[src/rtl/if_fetch.sv]
// Instruction fetch stage: PC, credit-limited imem requests, response FIFO
// tagged with PCs, redirect flush with stale-response discard, format decode.
module if_fetch #(
    parameter logic [31:0] RESET_PC = 32'h0000_0000,
    parameter int unsigned DEPTH    = 2
) (
    input  logic        clk,
    input  logic        rst_n,
    output logic        imem_req_valid,
    input  logic        imem_req_ready,
    output logic [31:0] imem_req_addr,
    input  logic        imem_rsp_valid,
    input  logic [31:0] imem_rsp_data,
    input  logic        redirect_valid,
    input  logic [31:0] redirect_pc,
    output logic        instr_valid,
    input  logic        instr_ready,
    output logic [31:0] instr,
    output logic [31:0] instr_pc,
    output logic        r_type,
    output logic        i_type,
    output logic        s_type,
    output logic        b_type,
    output logic        u_type,
    output logic        j_type,
    output logic        illegal
);

    localparam int AW = (DEPTH > 1) ? $clog2(DEPTH) : 1;
    localparam int CW = $clog2(DEPTH + 1);
    localparam logic [CW:0] CAP = (CW + 1)'(DEPTH);

    logic [31:0]   pc;
    logic [31:0]   fifo_word [DEPTH];
    logic [31:0]   fifo_pc   [DEPTH];
    logic [31:0]   tag_q     [DEPTH];
    logic [AW-1:0] rd_ptr;
    logic [AW-1:0] wr_ptr;
    logic [AW-1:0] tag_rd;
    logic [AW-1:0] tag_wr;
    logic [CW-1:0] count;
    logic [CW-1:0] inflight;
    logic [CW-1:0] drop;
    logic [CW:0]   used;
    logic          acc;
    logic          rsp;
    logic          push;
    logic          pop;
    logic [31:0]   redirect_aligned;
    logic [6:0]    op;

    assign redirect_aligned = redirect_pc & 32'hFFFF_FFFC;
    assign used = {1'b0, inflight} + {1'b0, count};

    // Buffered entries reserve credit so a returning word always has a slot.
    assign imem_req_valid = rst_n && !redirect_valid && (used < CAP);
    assign imem_req_addr  = pc;
    assign acc  = imem_req_valid && imem_req_ready;
    assign rsp  = imem_rsp_valid && (inflight != '0);
    assign push = rsp && (drop == '0) && !redirect_valid;

    assign instr_valid = (count != '0);
    assign pop      = instr_valid && instr_ready && !redirect_valid;
    assign instr    = instr_valid ? fifo_word[rd_ptr] : '0;
    assign instr_pc = instr_valid ? fifo_pc[rd_ptr] : '0;

    always_ff @(posedge clk) begin
        if (!rst_n) begin
            pc       <= RESET_PC;
            rd_ptr   <= '0;
            wr_ptr   <= '0;
            tag_rd   <= '0;
            tag_wr   <= '0;
            count    <= '0;
            inflight <= '0;
            drop     <= '0;
        end else begin
            if (redirect_valid) begin
                pc <= redirect_aligned;
            end else if (acc) begin
                pc <= pc + 32'd4;
            end
            if (acc) begin
                tag_wr <= tag_wr + AW'(1);
            end
            if (rsp) begin
                tag_rd <= tag_rd + AW'(1);
            end
            inflight <= inflight + CW'(acc) - CW'(rsp);
            // Every request still outstanding after a redirect is stale.
            if (redirect_valid) begin
                drop   <= inflight - CW'(rsp);
                rd_ptr <= '0;
                wr_ptr <= '0;
                count  <= '0;
            end else begin
                if (rsp && (drop != '0)) begin
                    drop <= drop - CW'(1);
                end
                if (push) begin
                    wr_ptr <= wr_ptr + AW'(1);
                end
                if (pop) begin
                    rd_ptr <= rd_ptr + AW'(1);
                end
                count <= count + CW'(push) - CW'(pop);
            end
        end
    end

    always_ff @(posedge clk) begin
        if (acc) begin
            tag_q[tag_wr] <= pc;
        end
        if (push) begin
            fifo_word[wr_ptr] <= imem_rsp_data;
            fifo_pc[wr_ptr]   <= tag_q[tag_rd];
        end
    end

    assign op = instr[6:0];

    always_comb begin
        r_type  = 1'b0;
        i_type  = 1'b0;
        s_type  = 1'b0;
        b_type  = 1'b0;
        u_type  = 1'b0;
        j_type  = 1'b0;
        illegal = 1'b0;
        if (instr_valid) begin
            case (op)
                7'b0110011: r_type = 1'b1;
                7'b0010011,
                7'b0000011,
                7'b1100111,
                7'b1110011: i_type = 1'b1;
                7'b0100011: s_type = 1'b1;
                7'b1100011: b_type = 1'b1;
                7'b0110111,
                7'b0010111: u_type = 1'b1;
                7'b1101111: j_type = 1'b1;
                default:    illegal = 1'b1;
            endcase
        end
    end

endmodule
[config.mk]
export PLATFORM = ihp-sg13g2
export DESIGN_NAME = if_fetch
export DESIGN_NICKNAME = d
export VERILOG_FILES = /design/src/rtl/if_fetch.sv
export SDC_FILE = /design/constraint.sdc
export NUM_CORES = 1
export LEC_CHECK = 0
export ABC_AREA = 0
export BUFFER_PORTS_ARGS = -buffer_cell sg13g2_buf_4
export CAP_MARGIN = 10
export CORE_ASPECT_RATIO = 1.75
export CORE_UTILIZATION = 35
export DETAILED_ROUTE_END_ITERATION = 6
export PLACE_DENSITY_LB_ADDON = 0.3
export SLEW_MARGIN = 20
export SYNTH_ARGS = -nofsm -noshare
export SYNTH_HDL_FRONTEND = slang
export SYNTH_SLANG_ARGS = --single-unit
[constraint.sdc]
create_clock -name clk -period 1.5 [get_ports clk]
set_input_delay 0.3 -clock clk [delete_from_list [all_inputs] [get_ports clk]]
set_output_delay 0.3 -clock clk [all_outputs]
set_load 0.1 [all_outputs]
==> metrics.txt, run 1 <==
# TYPE chip_impl_metric gauge
chip_impl_info{name="outcome",value="finished, violations left"} 1
chip_impl_info{name="violations",value="setup timing"} 1
chip_impl_metric{name="nWellTaps",unit=""} 0
chip_impl_metric{name="vias_per_cell",unit=""} 5.293
chip_impl_metric{name="report.final.hold_viol_count",unit=""} 0
chip_impl_metric{name="fin_ws",unit="ns"} -0.1537
chip_impl_metric{name="cts.sinks",unit=""} 226
chip_impl_metric{name="nets",unit=""} 1680
chip_impl_metric{name="number_of_vias_after_detailed_routing",unit=""} 8532
chip_impl_metric{name="postSynthRegisterBits",unit=""} 226
chip_impl_metric{name="pwr_density_cell",unit="nW/µm²"} 604.2
chip_impl_metric{name="layout.core_utilization",unit="%"} 49.26
chip_impl_metric{name="clk_transition_reported_paths",unit="ns"} 0.02
chip_impl_metric{name="drc_errors",unit=""} 0
chip_impl_metric{name="ir_drop",unit="mV"} 10.25
chip_impl_info{name="synthMostInstantiatedCell",value="sg13g2_dfrbpq_1"} 1
chip_impl_info{name="worst_hold_path_type",value="in -> reg"} 1
chip_impl_metric{name="instance_count_of_the_mapped_netlist",unit=""} 1101
chip_impl_metric{name="clock-skew-final",unit="ns"} 0.007257
chip_impl_metric{name="tightest_slew",unit="ns"} 0.2040
chip_impl_info{name="crit_path_end_kind",value="output pin"} 1
chip_impl_metric{name="slew-limit-headroom",unit="%"} 91.86
chip_impl_metric{name="wire_per_inst",unit="µm"} 24.61
chip_impl_metric{name="drv_slew",unit=""} 0
chip_impl_metric{name="grt_antenna_before_repair",unit=""} 0
chip_impl_info{name="yosys.area.top_type",value="sg13g2_dfrbpq_1"} 1
chip_impl_metric{name="detail_route.first_pass.iterations",unit=""} 4
chip_impl_metric{name="max_cap_viol_count",unit=""} 0
chip_impl_info{name="cts_root_buf",value="sg13g2_buf_16"} 1
chip_impl_info{name="crit_path_start_kind",value="flop"} 1
chip_impl_metric{name="grt_first_pass_wirelength",unit="mm"} 62.14
chip_impl_metric{name="antenna_violating_nets_post_route",unit=""} 0
chip_impl_info{name="grt_setup_unrepaired",value="true"} 1
chip_impl_metric{name="die_height",unit="µm"} 351.8
chip_impl_metric{name="power_leakage",unit="nW"} 2013
chip_impl_metric{name="final-setup-viol-count",unit=""} 56
chip_impl_metric{name="layout_cell_share_with_drive_strength_beyond_1",unit="%"} 22.83
chip_impl_metric{name="number_of_max_fanout_violations_in_the_final_report",unit=""} 0
chip_impl_metric{name="grt_total_usage",unit="%"} 7.041
chip_impl_metric{name="timing.fmax",unit="MHz"} 604.7
chip_impl_metric{name="wire_length_after_detailed_routing",unit="mm"} 39.67
chip_impl_metric{name="yosys.area.top_type_share",unit="%"} 55.17
chip_impl_metric{name="insertedDiodeCount",unit=""} 0
chip_impl_metric{name="detailedRoute.firstIterationViolations",unit=""} 308
chip_impl_metric{name="number_of_global_route_vias_before_repair",unit=""} 9227
chip_impl_metric{name="netlist_area",unit="µm²"} 20070
chip_impl_metric{name="ctsHoldBuffers",unit=""} 0
chip_impl_metric{name="final.period_utilization",unit="%"} 110.2
chip_impl_metric{name="core.rowCount",unit=""} 83
chip_impl_metric{name="fp.dieW",unit="µm"} 216.0
chip_impl_info{name="tritoncts_clock_tree",value="built"} 1
chip_impl_metric{name="post_placement_setup_slack",unit="ns"} -0.02964
chip_impl_metric{name="layout_min_cycle_time",unit="ns"} 1.654
chip_impl_metric{name="area_delta_synth_final",unit="%"} 38.99
chip_impl_info{name="synth-main-ff-cell",value="sg13g2_dfrbpq_1"} 1
chip_impl_metric{name="netlist-cell-type-count",unit=""} 35
chip_impl_metric{name="globalplace.congestion",unit=""} 0.5189
chip_impl_info{name="timing.setup.critical_path_class",value="reg -> out"} 1
chip_impl_metric{name="hpwl",unit="mm"} 31.39
chip_impl_metric{name="avgSynthCellArea",unit="µm²"} 18.23
chip_impl_metric{name="worst_ep_required_time",unit="ns"} 1.20
chip_impl_metric{name="grt.overflow.total",unit=""} 0
chip_impl_metric{name="count_of_buffers_from_port_buffering",unit=""} 168
chip_impl_metric{name="seq_area_frac_synth",unit="%"} 55.17
chip_impl_metric{name="cts-buffers-inserted",unit=""} 38
chip_impl_metric{name="cts-htree-levels",unit=""} 3
chip_impl_metric{name="die_area",unit="µm²"} 75980
chip_impl_metric{name="coreArea",unit="µm²"} 56620
chip_impl_metric{name="critical_path.max_fanout",unit=""} 4
chip_impl_metric{name="floorplan.initialDensity",unit="%"} 35.44
chip_impl_metric{name="crit_path_dat",unit="ns"} 1.35
chip_impl_metric{name="synthesis.yosys.warnings",unit=""} 1
chip_impl_metric{name="clockBufferDepth",unit=""} 3
chip_impl_info{name="synth_commonest_cells",value="226 x sg13g2_dfrbpq_1, 180 x sg13g2_a21oi_1, 131 x sg13g2_mux2_1"} 1
chip_impl_metric{name="grt_max_degree",unit=""} 9
chip_impl_metric{name="hold-worst-slack",unit="ns"} 0.2207
chip_impl_metric{name="ios",unit=""} 175
chip_impl_metric{name="clock_latency_at_the_later_pin_of_the_worst_skew_pair",unit="ns"} 0.26
chip_impl_info{name="synth_top_cells_by_area",value="sg13g2_dfrbpq_1 55%, sg13g2_mux2_1 12%, sg13g2_a21oi_1 8.1%"} 1
## metal layers
layer | up-vias | global-route usage [%] | wire [µm]
Metal3 | 71 | 11.13 | 17550
Metal2 | 3727 | 17.75 | 21680
Metal4 | 0 | 0.03502 | 435
Metal5 | - | 0 | 0
Metal1 | 4734 | - | -
## where the power goes
part	internal, mW	switching, mW
combinational	0.654	0.806
sequential	9.18	0.254
clock	4.07	1.88
total	13.9	2.94
## flip-flops by register name, indices dropped and copies added, names as in the netlist, named ones only
| name | cells |
|---|---|
| tag_wr | 1 |
| drop | 2 |
| inflight | 2 |
| count | 2 |
| rd_ptr | 1 |
| wr_ptr | 1 |
| tag_rd | 1 |
| imem_req_addr | 30 |
| tag_q | 60 |
| fifo_word | 64 |
| fifo_pc | 60 |
## path summary, 6_finish.rpt
kind | cells after the start | slack, ns | end | start
setup / recovery | 7 | -0.15 | r_type | flop
hold / removal | 3 | 0.22 | imem_req_addr[10] | redirect_pc[10]
setup reg to reg | 6 | 0.11 | imem_req_addr[16] | imem_req_addr[5]
hold reg to reg | 2 | 0.28 | tag_q[1][13] | tag_q[1][13]
## layout make-up
class	instances	area [µm²]
repair buffers	343	4779
multi-input cells	754	8321
fillers	3199	28730
inverters	17	128.8
clock buffers	42	1905
flip-flops and latches	226	11090
tie cells	230	1669
## worst max-delay path, stage by stage (launching register included)
cell and delay, ns:
sg13g2_dfrbpq_2 0.22, sg13g2_mux2_1 0.16, sg13g2_nand3_1 0.12, sg13g2_or2_1 0.14, sg13g2_nand3b_1 0.11, sg13g2_buf_4 0.10
sg13g2_nor3_2 0.11, sg13g2_buf_8 0.14
## placed cells by master (no fill, tap or decap), drive strengths merged, types with 17 or more instances in the layout
cell      n
inv      17
nand3    23
o21ai    26
mux2    131
tiehi   226
a21oi   181
dfrbpq  226
buf     385
nor2     95
nand2    97
nor2b    36
nand2b   67
a22oi    17
## through the flow
stage / power [mW] / area [µm²] / instances / TNS, ns
after floorplan: 10.51 / 22220 / 1329 / -3.374
after global placement: 10.89 / 25040 / 1552 / -0.01844
after detailed placement: 10.94 / 25040 / 1553 / -0.09267
after CTS: 16.96 / 27760 / 1605 / -4.360
after global routing: 17.39 / 27890 / 1612 / -11.62
final: 16.85 / 27890 / 1612 / -4.270
## timing repair
item,CTS,global route
pin swaps,16,23
setup buffers,10,7
resized for setup,100,13
cloned,0,0
endpoints found under the hold margin,0,0
endpoints found under the setup margin,65,82
## cell families (layout without fill, tap and decap cells)
logic type                after synthesis  count (layout)  synth area share (%)
AOI/OAI and AO/OA                     229             229                 10.65
xor gates and xnor gates               11              11                0.7957
buffers and inverters                 119             402                 5.208
DFF                                   226             226                 55.17
muxes                                 131             131                 11.84
other                                   2             230               0.07234
and+or+nand+nor                       383             383                 16.26
Note: power is estimated with default switching activity, not from simulation.
==> run 2, diff against run 1 <==
--- a/config.mk
+++ b/config.mk
@@ -12,6 +12,7 @@
 export CORE_UTILIZATION = 35
 export DETAILED_ROUTE_END_ITERATION = 6
 export PLACE_DENSITY_LB_ADDON = 0.3
+export SKIP_LAST_GASP = 1
 export SLEW_MARGIN = 20
 export SYNTH_ARGS = -nofsm -noshare
 export SYNTH_HDL_FRONTEND = slang
==> run 2 against run 1 <==
Net effect:
- highest routed layer unchanged
- the flow still finishes with violations (setup timing)
- clock power barely moved
- final cell count rose by 0.12%
- combinational power barely moved
- design area about the same
- count of clock-buffer cells in the layout is the same
- wire length about the same
- worst hold slack barely moved
- largest cell class unchanged
- maximum frequency decreased by 1.0%
==> metrics.txt, run 2 (synthesis results as in run 1) <==
# TYPE chip_impl_metric gauge
chip_impl_metric{name="grt_antenna_before_repair",unit=""} 0
chip_impl_metric{name="maximum_single_stage_delay_on_the_critical_path",unit="ns"} 0.21
chip_impl_metric{name="ir_drop",unit="mV"} 10.25
chip_impl_info{name="crit_path_end_kind",value="output pin"} 1
chip_impl_metric{name="critical_path_buf_inv_count",unit=""} 2
chip_impl_metric{name="tightest_slew",unit="ns"} 0.2037
chip_impl_metric{name="drv_slew",unit=""} 0
chip_impl_info{name="mostFrequentLayoutCell",value="sg13g2_tiehi"} 1
chip_impl_info{name="worstSetupEndpoint",value="r_type"} 1
chip_impl_info{name="layout_common_cells",value="226 x sg13g2_tiehi, 216 x sg13g2_dfrbpq_1, 131 x sg13g2_mux2_1"} 1
chip_impl_metric{name="final.period_utilization",unit="%"} 111.4
chip_impl_metric{name="drc_errors",unit=""} 0
chip_impl_metric{name="insertedDiodeCount",unit=""} 0
chip_impl_info{name="timing.setup.critical_path_class",value="reg -> out"} 1
chip_impl_metric{name="core.rowCount",unit=""} 83
chip_impl_info{name="reg.largest.list",value="fifo_word: 64 flops, fifo_pc: 60 flops, tag_q: 60 flops"} 1
chip_impl_metric{name="wire_length_after_detailed_routing",unit="mm"} 39.71
chip_impl_metric{name="critical_path.max_fanout",unit=""} 4
chip_impl_metric{name="clock_latency_at_the_later_pin_of_the_worst_skew_pair",unit="ns"} 0.26
chip_impl_metric{name="coreArea",unit="µm²"} 56620
chip_impl_info{name="path_cells",value="mux2_1, nand3_1, or2_1, nand3b_1, buf_4, nor3_2, buf_8"} 1
chip_impl_metric{name="max_cap_viol_count",unit=""} 0
chip_impl_metric{name="layout_cell_share_with_drive_strength_beyond_1",unit="%"} 22.92
chip_impl_metric{name="crit_path_dat",unit="ns"} 1.37
chip_impl_info{name="outcome",value="finished, violations left"} 1
chip_impl_info{name="worstReg2RegEnd",value="fifo_word[0][28]"} 1
chip_impl_metric{name="clkPwrFrac",unit="%"} 35.3
chip_impl_metric{name="grt.overflow.total",unit=""} 0
chip_impl_metric{name="antenna_violating_nets_post_route",unit=""} 0
chip_impl_metric{name="grt_max_degree",unit=""} 9
chip_impl_metric{name="internal_power",unit="mW"} 13.91
chip_impl_info{name="cts_root_buf",value="sg13g2_buf_16"} 1
chip_impl_metric{name="reg2reg_depth",unit=""} 7
chip_impl_metric{name="nets",unit=""} 1682
chip_impl_metric{name="cts.sinks",unit=""} 226
chip_impl_metric{name="combPwrFrac",unit="%"} 8.7
chip_impl_info{name="critical_path.top_delay_family",value="simple AND/OR/NAND/NOR gates"} 1
chip_impl_metric{name="ios",unit=""} 175
chip_impl_metric{name="clock-skew-final",unit="ns"} 0.006953
chip_impl_info{name="crit_path_top_delay_cell",value="sg13g2_dfrbpq_2"} 1
chip_impl_metric{name="worst_ep_required_time",unit="ns"} 1.20
chip_impl_info{name="tritoncts_clock_tree",value="built"} 1
chip_impl_metric{name="final_area",unit="µm²"} 27870
chip_impl_metric{name="globalplace.congestion",unit=""} 0.5189
chip_impl_info{name="violations",value="setup timing"} 1
chip_impl_metric{name="die_area",unit="µm²"} 75980
chip_impl_metric{name="area_of_combinational_cells_with_multiple_inputs",unit="µm²"} 8324
chip_impl_metric{name="detail_route.first_pass.iterations",unit=""} 4
chip_impl_metric{name="wire_per_inst",unit="µm"} 24.60
chip_impl_metric{name="pwr_density_cell",unit="nW/µm²"} 604.6
chip_impl_metric{name="layout_min_cycle_time",unit="ns"} 1.671
chip_impl_metric{name="number_of_max_fanout_violations_in_the_final_report",unit=""} 0
chip_impl_metric{name="design_power_total",unit="mW"} 16.85
chip_impl_metric{name="hpwl",unit="mm"} 31.39
chip_impl_metric{name="power_leakage",unit="nW"} 2014
chip_impl_metric{name="placement.cell_area",unit="µm²"} 25040
chip_impl_metric{name="clockBufferDepth",unit=""} 3
chip_impl_metric{name="die_height",unit="µm"} 351.8
chip_impl_metric{name="seq_area",unit="µm²"} 11090
chip_impl_metric{name="nWellTaps",unit=""} 0
chip_impl_info{name="worst_hold_path_type",value="in -> reg"} 1
chip_impl_metric{name="grt_total_usage",unit="%"} 7.047
chip_impl_metric{name="ctsHoldBuffers",unit=""} 0
chip_impl_metric{name="largest_register_ffs",unit=""} 64
chip_impl_metric{name="report.final.hold_viol_count",unit=""} 0
chip_impl_metric{name="slew-limit-headroom",unit="%"} 91.88
chip_impl_metric{name="netSwitchingPower",unit="mW"} 2.942
chip_impl_metric{name="setup.reg_to_reg.worst_slack",unit="ns"} 0.09
chip_impl_metric{name="netSwitchingFraction",unit="%"} 17.46
chip_impl_metric{name="detailedRoute.firstIterationViolations",unit=""} 303
chip_impl_info{name="startpoint_of_the_worst_slack_reg_to_reg_timing_path",value="inflight[1]"} 1
chip_impl_metric{name="clk_transition_reported_paths",unit="ns"} 0.02
chip_impl_metric{name="fillCellCount",unit=""} 3200
chip_impl_metric{name="critical_path_depth",unit=""} 7
chip_impl_metric{name="count_of_buffers_from_port_buffering",unit=""} 168
chip_impl_metric{name="number_of_vias_after_detailed_routing",unit=""} 8532
chip_impl_metric{name="fp.dieW",unit="µm"} 216.0
chip_impl_info{name="grt_setup_unrepaired",value="true"} 1
chip_impl_metric{name="cts-buffers-inserted",unit=""} 38
chip_impl_metric{name="cts-htree-levels",unit=""} 3
chip_impl_metric{name="grt_first_pass_wirelength",unit="mm"} 62.17
chip_impl_metric{name="final-setup-viol-count",unit=""} 56
chip_impl_metric{name="seq_power_share",unit="%"} 56.0
chip_impl_metric{name="sum_of_negative_setup_slack",unit="ns"} -4.472
chip_impl_metric{name="vias_per_cell",unit=""} 5.286
chip_impl_metric{name="fin_ws",unit="ns"} -0.1710
chip_impl_info{name="most_flop_heavy_register",value="fifo_word"} 1
chip_impl_metric{name="floorplan.initialDensity",unit="%"} 35.44
chip_impl_info{name="crit_path_start_kind",value="flop"} 1
chip_impl_metric{name="area_delta_synth_final",unit="%"} 38.89
chip_impl_metric{name="number_of_global_route_vias_before_repair",unit=""} 9221
chip_impl_metric{name="timing.fmax",unit="MHz"} 598.4
run 2: cell count changes in the layout (fill, tap and decap cells not counted), sizes merged:
cell	delta
buf	+2
run 2: per-layer routing:
metal,wire length [µm],track usage (%),share of wire (%)
Metal2,21620,17.79,54
Metal3,17580,11.12,44
Metal4,514,0.03502,1.3
Metal5,0,0,0
run 2: cell type report:
| type | instances | area share, % |
|---|---|---|
| flip-flops and latches | 226 | 39.79 |
| multi-input cells | 754 | 29.87 |
| repair buffers | 345 | 17.08 |
| clock buffers | 42 | 6.835 |
| tie cells | 230 | 5.989 |
| inverters | 17 | 0.4362 |
run 2: worst reg2reg max path, delay by kind of cell, from the launching register on:
family          cells  stage delay (ns)
compound gates      1             0.11
buf+inv             3             0.38
flops               1             0.26
mux                 1             0.19
simple gates        2             0.36
run 2: worst min path at each step:
stage | startpoint | endpoint | slack [ns] | cells after the start
floorplan | tag_q[1][11] | tag_q[1][11] | 0.26 | 2
global placement | tag_q[1][13] | tag_q[1][13] | 0.27 | 2
detailed placement | tag_q[1][29] | tag_q[1][29] | 0.28 | 2
CTS | redirect_pc[10] | imem_req_addr[10] | 0.18 | 3
global route | redirect_pc[8] | imem_req_addr[8] | 0.17 | 3
finish | redirect_pc[10] | imem_req_addr[10] | 0.22 | 3
run 2: through the flow:
step	utilization, %	cells	hold slack (ns)	setup WS [ns]
2_1_floorplan	-	1329	0.2632	-0.8875
3_3_place_gp	44.21	1552	0.2740	-0.01095
3_5_place_dp	44.23	1553	0.2800	-0.02964
4_1_cts	48.93	1605	0.1812	-0.2071
5_1_grt	49.22	1614	0.1717	-0.3208
6_report	49.22	1614	0.2204	-0.1710
run 2: timing repair:
item,CTS,global route
setup buffers,10,9
setup endpoints to repair,65,82
pin swaps,14,29
resized for setup,92,20
cloned,0,0
run 2: power by group through the flow:
stage / logic (mW) / registers [mW] / clock network [mW]
6_report: 1.46 / 9.43 / 5.95
3_3_place_gp: 1.40 / 9.48 / 0
4_1_cts: 1.46 / 9.45 / 6.05
5_1_grt: 1.62 / 9.50 / 6.27
2_1_floorplan: 0.936 / 9.57 / 0
3_5_place_dp: 1.43 / 9.51 / 0
